`config.mk`:
```
export PLATFORM = asap7
export DESIGN_NAME = bank_joltage_max_flat
export DESIGN_NICKNAME = d
export VERILOG_FILES = /design/src/rtl/bank_joltage_max_if.sv /design/src/rtl/bank_joltage_max.sv /design/src/flat_wrapper.sv
export SDC_FILE = /design/constraint.sdc
export NUM_CORES = 1
export LEC_CHECK = 0
export BUFFER_PORTS_ARGS = -buffer_cell BUFx4_ASAP7_75t_R
export CORE_UTILIZATION = 55
export CORNER = BC
export DETAILED_ROUTE_END_ITERATION = 10
export PLACE_DENSITY = 0.8
export SLEW_MARGIN = 0
export SYNTH_ARGS = -nofsm -noshare
export SYNTH_HDL_FRONTEND = slang
export SYNTH_SLANG_ARGS = --single-unit
export TNS_END_PERCENT = 1
```
`constraint.sdc`:
```
# times in ps, capacitances in fF
create_clock -name clk -period 580 [get_ports clk]
set_input_delay 87 -clock clk [delete_from_list [all_inputs] [get_ports clk]]
set_output_delay 87 -clock clk [all_outputs]
set_load 1 [all_outputs]
```
`src/rtl/bank_joltage_max_if.sv`:
```
// Stream interface for bank_joltage_max.
//   Input side : in_valid/in_ready handshake carrying in_digit (BCD) and in_last.
//   Output side: out_valid/out_ready handshake carrying out_value and out_err.
// The master modport is the producer of digits and consumer of results (the
// environment); the slave modport is the block itself.
interface bank_joltage_max_if #(
    parameter int DATA_W = 32
);
    logic              in_valid;
    logic              in_ready;
    logic [3:0]        in_digit;
    logic              in_last;
    logic              out_valid;
    logic              out_ready;
    logic [DATA_W-1:0] out_value;
    logic              out_err;

    modport master (
        output in_valid,
        output in_digit,
        output in_last,
        output out_ready,
        input  in_ready,
        input  out_valid,
        input  out_value,
        input  out_err
    );

    modport slave (
        input  in_valid,
        input  in_digit,
        input  in_last,
        input  out_ready,
        output in_ready,
        output out_valid,
        output out_value,
        output out_err
    );
endinterface

```
`src/rtl/bank_joltage_max.sv`:
```
// bank_joltage_max
// Consumes one battery bank per line as a stream of decimal digits and emits,
// per bank, the largest two-digit value formed by an ordered digit pair
// (tens digit earlier than units digit). Results are zero-extended to DATA_W
// and handed downstream over a valid/ready handshake.
//
// Ports:
//   clk        rising-edge clock
//   rst_n      asynchronous active-low reset; drops partial banks and any
//              pending result
//   bus        slave side of the digit/result stream interface
//   lines_done count of results handed off, wraps modulo 2^LINES_W
module bank_joltage_max #(
    parameter int DATA_W  = 32,
    parameter int CNT_W   = 8,
    parameter int LINES_W = 16
) (
    input  logic               clk,
    input  logic               rst_n,
    bank_joltage_max_if.slave  bus,
    output logic [LINES_W-1:0] lines_done
);

    // Illegal BCD codes (10..15) are folded to 0; the caller flags the line.
    function automatic logic [3:0] sanitize_digit(input logic [3:0] d);
        logic [3:0] r;
        if (d > 4'd9) begin
            r = 4'd0;
        end else begin
            r = d;
        end
        return r;
    endfunction

    function automatic logic digit_illegal(input logic [3:0] d);
        return (d > 4'd9);
    endfunction

    // Per-line state
    logic [3:0]         best_first_q, best_first_d;
    logic [6:0]         best_pair_q,  best_pair_d;
    logic [CNT_W-1:0]   cnt_q,        cnt_d;
    logic               err_q,        err_d;
    // Output holding register
    logic               out_valid_q,  out_valid_d;
    logic [6:0]         out_value_q,  out_value_d;
    logic               out_err_q,    out_err_d;
    logic [LINES_W-1:0] lines_q,      lines_d;

    logic       in_ready_s;
    logic       accept_s;
    logic       out_hs_s;
    logic [3:0] digit_s;
    logic       bad_s;
    logic [6:0] cand_s;
    logic [6:0] pair_upd_s;
    logic [3:0] first_upd_s;

    // Handshake decode; in_ready never looks at in_valid.
    always_comb begin
        in_ready_s = !out_valid_q || bus.out_ready;
        accept_s   = bus.in_valid && in_ready_s;
        out_hs_s   = out_valid_q && bus.out_ready;
    end

    // Running best pair/first digit including the digit being offered now.
    // cand uses best_first before it absorbs this digit, so a digit never
    // pairs with itself.
    always_comb begin
        digit_s = sanitize_digit(bus.in_digit);
        bad_s   = digit_illegal(bus.in_digit);
        cand_s  = ({3'b000, best_first_q} * 7'd10) + {3'b000, digit_s};
        if ((cnt_q != {CNT_W{1'b0}}) && (cand_s > best_pair_q)) begin
            pair_upd_s = cand_s;
        end else begin
            pair_upd_s = best_pair_q;
        end
        if (digit_s > best_first_q) begin
            first_upd_s = digit_s;
        end else begin
            first_upd_s = best_first_q;
        end
    end

    // Next-state for line accumulation, output register and handoff counter.
    always_comb begin
        best_first_d = best_first_q;
        best_pair_d  = best_pair_q;
        cnt_d        = cnt_q;
        err_d        = err_q;
        out_valid_d  = out_valid_q;
        out_value_d  = out_value_q;
        out_err_d    = out_err_q;
        lines_d      = lines_q;

        if (out_hs_s) begin
            lines_d     = lines_q + {{(LINES_W-1){1'b0}}, 1'b1};
            out_valid_d = 1'b0;
        end else begin
            lines_d = lines_q;
        end

        if (accept_s) begin
            if (bus.in_last) begin
                // A new result loading on the same edge as a handoff wins
                // over the deassert above, so out_valid stays high.
                out_valid_d  = 1'b1;
                out_value_d  = pair_upd_s;
                // Total digits < 2 exactly when this is the first one.
                out_err_d    = err_q || bad_s || (cnt_q == {CNT_W{1'b0}});
                best_first_d = 4'd0;
                best_pair_d  = 7'd0;
                cnt_d        = {CNT_W{1'b0}};
                err_d        = 1'b0;
            end else begin
                best_first_d = first_upd_s;
                best_pair_d  = pair_upd_s;
                err_d        = err_q || bad_s;
                if (cnt_q == {CNT_W{1'b1}}) begin
                    cnt_d = cnt_q;
                end else begin
                    cnt_d = cnt_q + {{(CNT_W-1){1'b0}}, 1'b1};
                end
            end
        end else begin
            best_first_d = best_first_q;
        end
    end

    // State registers; reset discards partial banks and pending results.
    always_ff @(posedge clk or negedge rst_n) begin
        if (!rst_n) begin
            best_first_q <= 4'd0;
            best_pair_q  <= 7'd0;
            cnt_q        <= {CNT_W{1'b0}};
            err_q        <= 1'b0;
            out_valid_q  <= 1'b0;
            out_value_q  <= 7'd0;
            out_err_q    <= 1'b0;
            lines_q      <= {LINES_W{1'b0}};
        end else begin
            best_first_q <= best_first_d;
            best_pair_q  <= best_pair_d;
            cnt_q        <= cnt_d;
            err_q        <= err_d;
            out_valid_q  <= out_valid_d;
            out_value_q  <= out_value_d;
            out_err_q    <= out_err_d;
            lines_q      <= lines_d;
        end
    end

    assign bus.in_ready  = in_ready_s;
    assign bus.out_valid = out_valid_q;
    assign bus.out_value = {{(DATA_W-7){1'b0}}, out_value_q};
    assign bus.out_err   = out_err_q;
    assign lines_done    = lines_q;

endmodule

```
`src/flat_wrapper.sv`:
```
// flat-port wrapper written by rule: the top's interface ports become plain ports
module bank_joltage_max_flat 
#(
    parameter int DATA_W  = 32,
    parameter int CNT_W   = 8,
    parameter int LINES_W = 16
)
  (clk, rst_n, lines_done, bus_in_valid, bus_in_digit, bus_in_last, bus_out_ready, bus_in_ready, bus_out_valid, bus_out_value, bus_out_err);
  bank_joltage_max_if #(.DATA_W(DATA_W)) bus_i ();
  input  logic clk;
  input  logic rst_n;
  output logic [LINES_W-1:0] lines_done;
  input wire logic [$bits(bus_i.in_valid)-1:0] bus_in_valid;
  input wire logic [$bits(bus_i.in_digit)-1:0] bus_in_digit;
  input wire logic [$bits(bus_i.in_last)-1:0] bus_in_last;
  input wire logic [$bits(bus_i.out_ready)-1:0] bus_out_ready;
  output wire logic [$bits(bus_i.in_ready)-1:0] bus_in_ready;
  output wire logic [$bits(bus_i.out_valid)-1:0] bus_out_valid;
  output wire logic [$bits(bus_i.out_value)-1:0] bus_out_value;
  output wire logic [$bits(bus_i.out_err)-1:0] bus_out_err;
  assign bus_i.in_valid = bus_in_valid;
  assign bus_i.in_digit = bus_in_digit;
  assign bus_i.in_last = bus_in_last;
  assign bus_i.out_ready = bus_out_ready;
  assign bus_in_ready = bus_i.in_ready;
  assign bus_out_valid = bus_i.out_valid;
  assign bus_out_value = bus_i.out_value;
  assign bus_out_err = bus_i.out_err;
  bank_joltage_max #(.DATA_W(DATA_W), .CNT_W(CNT_W), .LINES_W(LINES_W)) u_core (.clk(clk), .rst_n(rst_n), .bus(bus_i), .lines_done(lines_done));
endmodule
```
# Yosys cells after proc, flatten, opt, wreduce, memory -nomap -nowiden
# Cells that the tools add are included.
# word_totals
ff_bits	45
out_inout_bits	51
# op_classes
reduce_logical	13
eq_ne	2
n_addsub	3
mul	1
mux	11
magnitude_cmp	3
# op_table
operator	count
16-bit by 1-bit adder with 16-bit output, second input constant	1
8-bit two-way mux	2
7-bit two-way mux	2
4-bit two-way mux	3
8-bit by 1-bit adder with 8-bit output, second input constant	1
8-bit equality test, second input constant	1
8-bit logical NOT	1
8-bit nonzero test	1
7-bit by 4-bit adder with 7-bit output	1
7-bit > comparator	1
4-bit by 3-bit multiplier with 6-bit output, second input constant	1
2-bit AND reduction	3
4-bit > comparator	1
4-bit > comparator, second input constant	1
1-bit two-way mux	4
1-bit logical AND	3
1-bit logical OR	3
2-bit inequality test, second input constant	1
2-bit nonzero test	1
1-bit logical NOT	1

# Longest topological paths before layout
# Gate-level depths: netlist of the first run.
# depth
depth_word	7
depth_mapped	14

# Worst setup path before layout of the first run
# OpenSTA, ideal clock, no wires.
# synth_timing
kind	input to register
start	input bus_in_digit[1]
end	register u_core.best_pair_q[3]
setup_ps	15.0
path_buffers	2
setup_slack_ps	175.1
cell_stages	14
arrival_ps	389.9
path_cell_list	BUFx2 -> INVx1 -> OR3x1 -> INVx1 -> FAx1 -> FAx1 -> INVx1 -> OA211x2 -> AOI211x1 -> AO211x2 -> OA211x2 -> BUFx2 -> AO31x2 -> AO32x1
# synth_via
elab_chain_cells	7
# synth_lines
element	line	text
from (decl)	flat_wrapper.sv:14	input wire logic [$bits(bus_i.in_digit)-1:0] bus_in_digit;
4-bit > comparator	bank_joltage_max.sv:27	if (d > 4'd9) begin
4-bit two-way mux (*)	bank_joltage_max.sv:27	
7-bit by 4-bit adder with 7-bit output (*)	bank_joltage_max.sv:72	cand_s = ({3'b000, best_first_q} * 7'd10) + {3'b000, digit_s};
7-bit > comparator	bank_joltage_max.sv:73	if ((cnt_q != {CNT_W{1'b0}}) && (cand_s > best_pair_q)) begin
1-bit logical AND	bank_joltage_max.sv:73	
7-bit two-way mux (*)	bank_joltage_max.sv:73	
7-bit two-way mux (*)	bank_joltage_max.sv:104	if (bus.in_last) begin
to (signal assigned)	bank_joltage_max.sv:143	best_pair_q <= best_pair_d;
to (decl)	bank_joltage_max.sv:41	logic [6:0] best_pair_q, best_pair_d;
# Mark *: on every way between the ends. The rest lies on a longest branch, timed or not.
# A chain may end at the register's enable or synchronous reset.

# Worst setup path in the final report of the first run
# layout_timing
start	input bus_in_digit[3]
end	register u_core.best_pair_q[0]
# Same word-level chain as after synthesis.

==> results of run 1 <==
## cells in the mapped netlist (4+ instances only)
| library cell | number |
|---|---|
| INVx1 | 46 |
| OR2x2 | 5 |
| AOI21x1 | 6 |
| AOI221x1 | 6 |
| OA21x2 | 6 |
| OA211x2 | 6 |
| OR5x1 | 4 |
| AND3x1 | 14 |
| AND2x2 | 11 |
| AO21x1 | 5 |
| NOR2x1 | 5 |
| NAND2x1 | 16 |
| DFFASRHQNx1 | 45 |
| AOI211x1 | 5 |
| AND4x1 | 7 |
| BUFx2 | 33 |
| XNOR2x2 | 14 |
| AO32x1 | 9 |
| OR3x1 | 7 |
| OAI21x1 | 8 |
| OAI22x1 | 4 |
## final cells by class
type	instances	area, um2
clock buffers	5	0.365
clock inverters	3	0.496
fillers	420	24.2
inverters	47	2.07
multi-input cells	164	19.8
flip-flops and latches	45	17.1
well taps	62	1.81
tie cells	70	3.06
repair buffers	34	3.47
## layer usage
metal  wire length (um)  vias up
M2                  256     1492
M7                    0        -
M1                    -     1047
M3                  339      182
M4                   84       35
M5                   28        0
M6                    0        0
## path summary, 6_finish.rpt
| path | slack [ps] | end | depth (start not counted) | from |
|---|---|---|---|---|
| worst min register to register | 41 | u_core.out_value_q[6] | 1 | u_core.out_value_q[6] |
| max in group asynchronous | 500 | u_core.out_value_q[0] | 1 | rst_n |
| worst min-delay path | 41 | u_core.out_value_q[6] | 1 | u_core.out_value_q[6] |
| worst max-delay path | 189 | u_core.best_pair_q[0] | 13 | bus_in_digit[3] |
| min in group asynchronous | 50 | u_core.lines_done[1] | 1 | rst_n |
| worst max register to register | 193 | u_core.best_pair_q[0] | 11 | u_core.best_first_q[0] |
## state kept, by name (all words and copies together) (netlist names)
signal                flops
u_core.best_first_q       4
u_core.best_pair_q        7
u_core.bus.out_err        1
u_core.bus.out_valid      1
u_core.cnt_q              8
u_core.err_q              1
u_core.lines_done        16
u_core.out_value_q        7
## power groups by stage
stage	clock, mW	combinational (mW)	sequential, mW
CTS	0.0601	0.208	0.181
detailed placement	0	0.208	0.184
global placement	0	0.205	0.183
global route	0.0629	0.216	0.184
floorplan	0	0.169	0.175
finish	0.0594	0.207	0.181
## worst reg2reg max path, stage delays in order (launching register included)
cell and delay [ps]:
DFFASRHQNx1 73, OR3x1 36, INVx1 12, FAx1 18, FAx1 44, INVx1 25
OA211x2 30, AOI211x1 24, AO32x1 27, AO221x1 35, AO31x2 27, AO32x1 22
## cells by family (layout without fill, tap and decap cells)
logic type | Yosys count | after routing | synth area share, %
buffers and inverters | 83 | 89 | 11.4
and+or+nand+nor | 78 | 78 | 17.8
other | 2 | 70 | 0.210
DFF | 45 | 45 | 41.0
AOI/OAI and AO/OA | 65 | 65 | 21.4
xor gates and xnor gates | 18 | 18 | 6.97
adders and majority gates | 3 | 3 | 1.30
==> results.toml, run 1 <==
[final_layout]
syn2layout_area_growth_pct = 15.5
utilization_pct = 66.5
layout_commonest_cell = "INVx1"
mostFrequentLayoutCells = "46 x INVx1, 45 x DFFASRHQNx1, 45 x TIEHIx1"
instances_no_fill = 430
num-nets-final = 378
layout-drive-gt1-share_pct = 26.6
design_area_um2 = 48.1
diodes = 0

[placement]
postPlaceCellArea_um2 = 47.2
hpwl_um = 558
globalplace.congestion = 0.543
io_buffers = 34
place_ws_ps = 149
dp.cells = 422

[critical_path]
slowest_delay_ps = 41
cpMostUsedCell = "INVx1"
worst-path-buf-inv = 4
cp_data_required_time_ps = 607
start_kind = "input port"
critical_path_class = "input port to register"
critPathArrivalTime_ps = 418
cpLargestDelayFamily = "compound AO/OA/AOI/OAI gates"
critical-path-slowest-cell = "AO221x1"
cp_cell_sequence = "BUFx4, INVx1, NAND2x1, INVx1, FAx1, FAx1, INVx1, OA211x2, AOI211x1, AO32x1, AO221x1, NAND2x1, AO32x1"
worst_setup_path_end_kind = "register"
crit_path_max_fanout = 7

[sta]
rsz0062_at_grt = "no"
slew_headroom_pct = 64.2
clock_skew_ps = 5.03
finalCritPeriodShare_pct = 67.5
setup_slack_ps = 189
fin_crit_ps = 391
fmax_ghz = 2.56
finalHoldViolations = 0
setup_violations = 0
tns_ps = 0
worstMarginPinSlew_ps = 115
fin_hold_ws_ps = 41.3
maxSlewViolCount = 0

[routing]
finalWirelength_um = 708
drt_iter0_drc = 68
drc = 0
drt-pass1-iter-count = 3
drt-wirelength-per-cell_um = 1.65
final_antenna_net_count = 0
vias = 2756
viasPerCell = 6.41

[clock_tree]
cts_htree_levels = 2
post-cts-setup-buffers = 0
cts_root_buf = "BUFx2"
postCtsHoldBufs = 0
clk_pin_slew_worst_paths_ps = 35
cts_buffers = 5
cts-resized-gates = 0
numClockSinks = 45
cts_max_path_buffers = 2
cts_tree = "done"
clk_latency_ps = 43

[logic_synthesis]
synthTopCellsByArea = "DFFASRHQNx1 41%, BUFx2 5.8%, XNOR2x2 5.4%"
yosys_register_bits = 45
syn_inst = 294
yosys_warnings = 1
yosysSeqAreaShare_pct = 41.0
synth-main-ff-cell = "DFFASRHQNx1"
async_flop_share_pct = 100
syn_area_per_cell_um2 = 0.142
synthesis.area_um2 = 41.6
synth_cell_type_count = 41
synth_top_area_share_pct = 41.0
synth_top_area_cell = "DFFASRHQNx1"

[power_and_ir_drop]
finalPower_mw = 0.447
p_switching_mw = 0.182
pwr-share-comb_pct = 46.3
peakVddDrop_mv = 1.87
clockPowerShare_pct = 13.3
p_seq_share_pct = 40.4
p_leak_nw = 22.4
switching_share_pct = 40.6
internal_power_mw = 0.266
power-per-cell-area_nw_per_um2 = 9300

[floorplan]
ios = 60
dieArea_um2 = 115
core_um2 = 72.3
dieHeight_um = 10.7
rows = 31
start_util_pct = 57.6
die_w_um = 10.7

[global_routing]
grt_max_degree = 46
grt_usage_pct = 7.77
grt_pass1_wl_um = 1160
use_m2_pct = 17.1
grt_remaining_overflow = 0
m4_usage_pct = 3.25
grt_pass1_vias = 2558
busiest_layer = "M2"
grt_use_m3_pct = 15.2

[outcome]
outcome = "complete, no violations"

[worst_hold_path]
hold_path.class = "register to register"

[flow_run]
max_cap_violations = 0
No activity file was read; power rests on OpenSTA's default activity.
==> inputs of run 2 (changes only) <==
--- a/config.mk
+++ b/config.mk
@@ -6,10 +6,10 @@
 export NUM_CORES = 1
 export LEC_CHECK = 0
 export BUFFER_PORTS_ARGS = -buffer_cell BUFx4_ASAP7_75t_R
-export CORE_UTILIZATION = 55
+export CORE_UTILIZATION = 51
 export CORNER = BC
 export DETAILED_ROUTE_END_ITERATION = 10
-export PLACE_DENSITY = 0.8
+export PLACE_DENSITY = 0.78
 export SLEW_MARGIN = 0
 export SYNTH_ARGS = -nofsm -noshare
 export SYNTH_HDL_FRONTEND = slang
==> constraint.sdc (replaced) <==
# times in ps, capacitances in fF
create_clock -name clk -period 345 [get_ports clk]
set_input_delay 51.75 -clock clk [delete_from_list [all_inputs] [get_ports clk]]
set_output_delay 51.75 -clock clk [all_outputs]
set_load 1 [all_outputs]
==> results.toml, run 2 (synthesis results as in run 1) <==
[clock_tree]
cts-resized-gates = 0
cts_root_buf = "BUFx2"
cts_max_path_buffers = 2
numClockSinks = 45
cts_tree = "done"
clk_pin_slew_worst_paths_ps = 33
post-cts-setup-buffers = 0
clk_latency_ps = 43
cts_buffers = 5
postCtsHoldBufs = 0
cts_htree_levels = 2

[final_layout]
instances_no_fill = 453
fill_cells = 437
design_area_um2 = 50.2
layout-drive-gt1-share_pct = 31.3
syn2layout_area_growth_pct = 20.6
mostFrequentLayoutCells = "45 x DFFASRHQNx1, 45 x TIEHIx1, 43 x INVx1"
diodes = 0
num-nets-final = 397
largest_reg_flops = 16
utilization_pct = 62.9

[power_and_ir_drop]
peakVddDrop_mv = 4.40
power-per-cell-area_nw_per_um2 = 16000
p_leak_nw = 24.8
finalPower_mw = 0.805

[critical_path]
critical-path-slowest-cell = "DFFASRHQNx1"
critPathArrivalTime_ps = 350
crit_path_max_fanout = 5
start_kind = "register"
cp_data_required_time_ps = 373
r2r_slack_ps = 23
slowest_delay_ps = 47
cp_cell_sequence = "OR3x1, INVx1, FAx1, FAx1, BUFx3, XOR2x2, XNOR2x2, AOI22x1, AO221x1, BUFx3, AOI211x1, AOI221x1"
r2r_start = "u_core.best_first_q[0]"
worst_setup_path_end_kind = "register"
cp-startpoint = "u_core.best_first_q[0]"
critical_path_class = "register to register"

[routing]
viasPerCell = 6.23
finalWirelength_um = 704
drt_iter0_drc = 59
drt-pass1-iter-count = 4
vias = 2822
drt-wirelength-per-cell_um = 1.55
final_antenna_net_count = 0
drc = 0

[sta]
maxSlewViolCount = 0
slew_headroom_pct = 64.2
setup_slack_ps = 23.0
finalCritPeriodShare_pct = 93.3
fmax_ghz = 3.11
tns_ps = 0
finalHoldViolations = 0
worstMarginPinSlew_ps = 114
fin_crit_ps = 322
rsz0062_at_grt = "no"
fin_hold_ws_ps = 15.3
setup_violations = 0
clock_skew_ps = 5.41

[placement]
io_buffers = 34
dp.cells = 445
globalplace.congestion = 0.537
place_ws_ps = -4.06
hpwl_um = 551
postPlaceCellArea_um2 = 49.3

[floorplan]
ios = 60
die_w_um = 11.0
dieArea_um2 = 122
dieHeight_um = 11.0
core_um2 = 79.9
start_util_pct = 52.1
rows = 33

[global_routing]
grt_pass1_wl_um = 1180
grt_max_degree = 46
grt_usage_pct = 7.31
grt_remaining_overflow = 0
grt_pass1_vias = 2653

[flow_run]
max_cap_violations = 0

[outcome]
outcome = "complete, no violations"

[worst_hold_path]
hold_path.class = "input port to async pin"
-- run 2: cell types whose count changed in the layout (fill, tap and decap cells not counted) --
cell / delta
INVx3: -1
NAND2x1: -1
AND2x2: -1
BUFx6f: +1
INVx1: -3
AND2x4: +1
BUFx3: +18
INVx4: +2
NAND2x2: +1
INVx5: -1
BUFx8: +1
INVx2: +2
-- run 2: final cells by class --
type | instances | area, um2 | share of cell area (%)
Inverter | 47 | 2.14 | 4.27
Sequential cell | 45 | 17.1 | 34.0
Tap cell | 66 | 1.92 | 3.83
Clock buffer | 6 | 0.539 | 1.07
Clock inverter | 2 | 0.408 | 0.813
Multi-Input combinational cell | 164 | 19.9 | 39.6
Tie cell | 70 | 3.06 | 6.10
Timing Repair Buffer | 53 | 5.19 | 10.3
-- run 2: final timing paths --
path / endpoint / depth (start not counted)
worst min register to register: u_core.bus.out_err / 1
max in group asynchronous: u_core.best_first_q[0] / 1
worst max register to register: u_core.out_value_q[1] / 12
min in group clk: u_core.bus.out_valid / 3
worst min-delay path: u_core.best_pair_q[5] / 1
worst max-delay path: u_core.out_value_q[1] / 12
-- run 2: power by group --
| group | internal (mW) | total [mW] | switching, mW |
|---|---|---|---|
| combinational | 0.211 | 0.397 | 0.186 |
| clock | 0.0381 | 0.109 | 0.0706 |
| sequential | 0.241 | 0.299 | 0.0580 |
| total | 0.490 | 0.805 | 0.315 |
-- run 2: critical path, delay by kind of cell (launching register included) --
family / cells / cell delay (ps)
compound gates: 4 / 78
buf+inv: 3 / 55
xor+xnor: 2 / 54
flops: 1 / 47
fa+ha+maj: 2 / 47
simple gates: 1 / 25
-- run 2: per-layer routing --
metal  wire length (um)  GRT usage (%)  vias to the layer above
M6                    0              0                        0
M4                   58           2.04                       39
M7                    0              0                        -
M5                   33           2.80                        0
M3                  352           14.9                      159
M2                  260           16.0                     1539
M1                    -              -                     1085
==> inputs of run 3 (changes only) <==
--- a/config.mk
+++ b/config.mk
@@ -9,6 +9,7 @@
 export CORE_UTILIZATION = 51
 export CORNER = BC
 export DETAILED_ROUTE_END_ITERATION = 10
+export GPL_TIMING_DRIVEN = 0
 export PLACE_DENSITY = 0.78
 export SLEW_MARGIN = 0
 export SYNTH_ARGS = -nofsm -noshare
==> results.toml, run 3 (synthesis results as in run 1) <==
[clock_tree]
cts_htree_levels = 2
cts_tree = "done"
clk_pin_slew_worst_paths_ps = 32
numClockSinks = 45
cts_max_path_buffers = 2
cts_buffers = 5
clk_latency_ps = 42
cts_root_buf = "BUFx2"

[power_and_ir_drop]
clockPowerShare_pct = 12.1
internal_power_mw = 0.481
p_switching_mw = 0.310
p_seq_share_pct = 37.7
power-per-cell-area_nw_per_um2 = 15400
pwr-share-comb_pct = 50.3
switching_share_pct = 39.2
peakVddDrop_mv = 3.56
p_leak_nw = 26.1
finalPower_mw = 0.791

[flow_run]
max_cap_violations = 0

[routing]
drt_iter0_drc = 58
viasPerCell = 6.14
wl_m2_um = 267
drt-pass1-iter-count = 2
drc = 0
finalWirelength_um = 714
final_antenna_net_count = 0
m3WireLength_um = 357
vias = 2906
wl_m4_um = 58
drt-wirelength-per-cell_um = 1.51

[final_layout]
num-nets-final = 417
mostFrequentLayoutCells = "45 x DFFASRHQNx1, 45 x TIEHIx1, 42 x INVx1"
largest_reg_flops = 16
syn2layout_area_growth_pct = 23.6
layout-drive-gt1-share_pct = 34.9
diodes = 0

[sta]
slew_headroom_pct = 67.4
setup_violations = 0
rsz0062_at_grt = "yes"
worstMarginPinSlew_ps = 104
fin_crit_ps = 341
clock_skew_ps = 4.62
finalCritPeriodShare_pct = 98.9
finalHoldViolations = 0
maxSlewViolCount = 0
fin_hold_ws_ps = 14.5
fmax_ghz = 2.93

[critical_path]
start_kind = "register"
critPathArrivalTime_ps = 369
critical_path_class = "register to register"
r2r_slack_ps = 4
cp_data_required_time_ps = 373
cp-startpoint = "u_core.best_first_q[0]"
r2r_start = "u_core.best_first_q[0]"
crit_path_max_fanout = 7
worst_setup_path_end_kind = "register"

[floorplan]
start_util_pct = 52.1
core_um2 = 79.9
dieArea_um2 = 122
rows = 33
ios = 60
dieHeight_um = 11.0
die_w_um = 11.0

[global_routing]
use_m2_pct = 16.0
grt_pass1_wl_um = 1210
grt_usage_pct = 7.40
busiest_layer = "M2"
m4_usage_pct = 2.14
grt_use_m3_pct = 15.3
grt_pass1_vias = 2761
grt_max_degree = 46
grt_remaining_overflow = 0

[placement]
globalplace.congestion = 0.545
hpwl_um = 560
io_buffers = 33

[worst_hold_path]
hold_path.class = "input port to async pin"

[outcome]
outcome = "complete, no violations"
-- run 3: cell types whose count changed in the layout (fill, tap and decap cells not counted), sizes merged --
| cell | before | now |
|---|---|---|
| INV | 48 | 49 |
| BUF | 59 | 79 |
| CKINVDC | 1 | 0 |
-- run 3: worst paths after layout --
path,cells past startpoint,to
max reg2reg,13,u_core.best_pair_q[0]
min reg2reg,1,u_core.bus.out_err
min,1,u_core.best_pair_q[0]
max in group asynchronous,1,u_core.best_first_q[0]
max,13,u_core.best_pair_q[0]
min in group clk,3,u_core.best_first_q[1]
-- run 3: cell type report --
class | count | area, um2
fillers | 452 | 28.4
clock inverters | 2 | 0.175
tie cells | 70 | 3.06
plain buffers | 36 | 3.05
well taps | 66 | 1.92
inverters | 47 | 2.16
clock buffers | 6 | 0.437
flip-flops and latches | 45 | 17.1
multi-input cells | 164 | 19.9
repair buffers | 37 | 3.72
-- run 3: stage by stage --
stage | setup TNS [ps] | area, um2 | std cells | setup slack (ps) | utilization (%)
5_1_grt | -81.9 | 51.5 | 473 | -10.4 | 64.4
3_3_place_gp | -397 | 50.4 | 461 | -35.1 | 63.1
3_5_place_dp | -428 | 50.4 | 461 | -37.6 | 63.1
4_1_cts | 0 | 51.2 | 471 | 3.54 | 64.1
2_1_floorplan | -56.2 | 45.1 | 362 | -6.07 | -
6_report | 0 | 51.5 | 473 | 3.65 | 64.4
-- run 3: critical path, cell delays in order (launching register included) --
cell and delay, ps:
DFFASRHQNx1 47, BUFx6f 16, OR3x1 26, INVx2 10
FAx1 21, FAx1 33, INVx1 20, OA211x2 26
AOI211x1 23, AO32x1 29, AO221x1 19, BUFx6f 17
AO31x2 20, AO32x1 19
-- run 3: timing repair --
item | in CTS | in global routing
pin swaps | 1 | 9
setup buffers | 2 | 2
setup endpoints to repair | 12 | 12
hold buffers | 0 | 0
gates resized for setup | 0 | 3
-- run 3: power groups by stage --
| stage | Clock, mW | Combinational (mW) | Sequential, mW |
|---|---|---|---|
| after floorplan | 0 | 0.306 | 0.295 |
| after global placement | 0 | 0.390 | 0.302 |
| after detailed placement | 0 | 0.394 | 0.303 |
| after CTS | 0.0972 | 0.396 | 0.298 |
| after global routing | 0.103 | 0.416 | 0.303 |
| final | 0.0955 | 0.398 | 0.298 |
-- run 3: metal layers --
metal,part of all wire [%],up-vias
M1,-,1125
M2,37,1593
M3,50,152
M4,8.1,36
M5,4.3,0
M6,0,0
M7,0,-
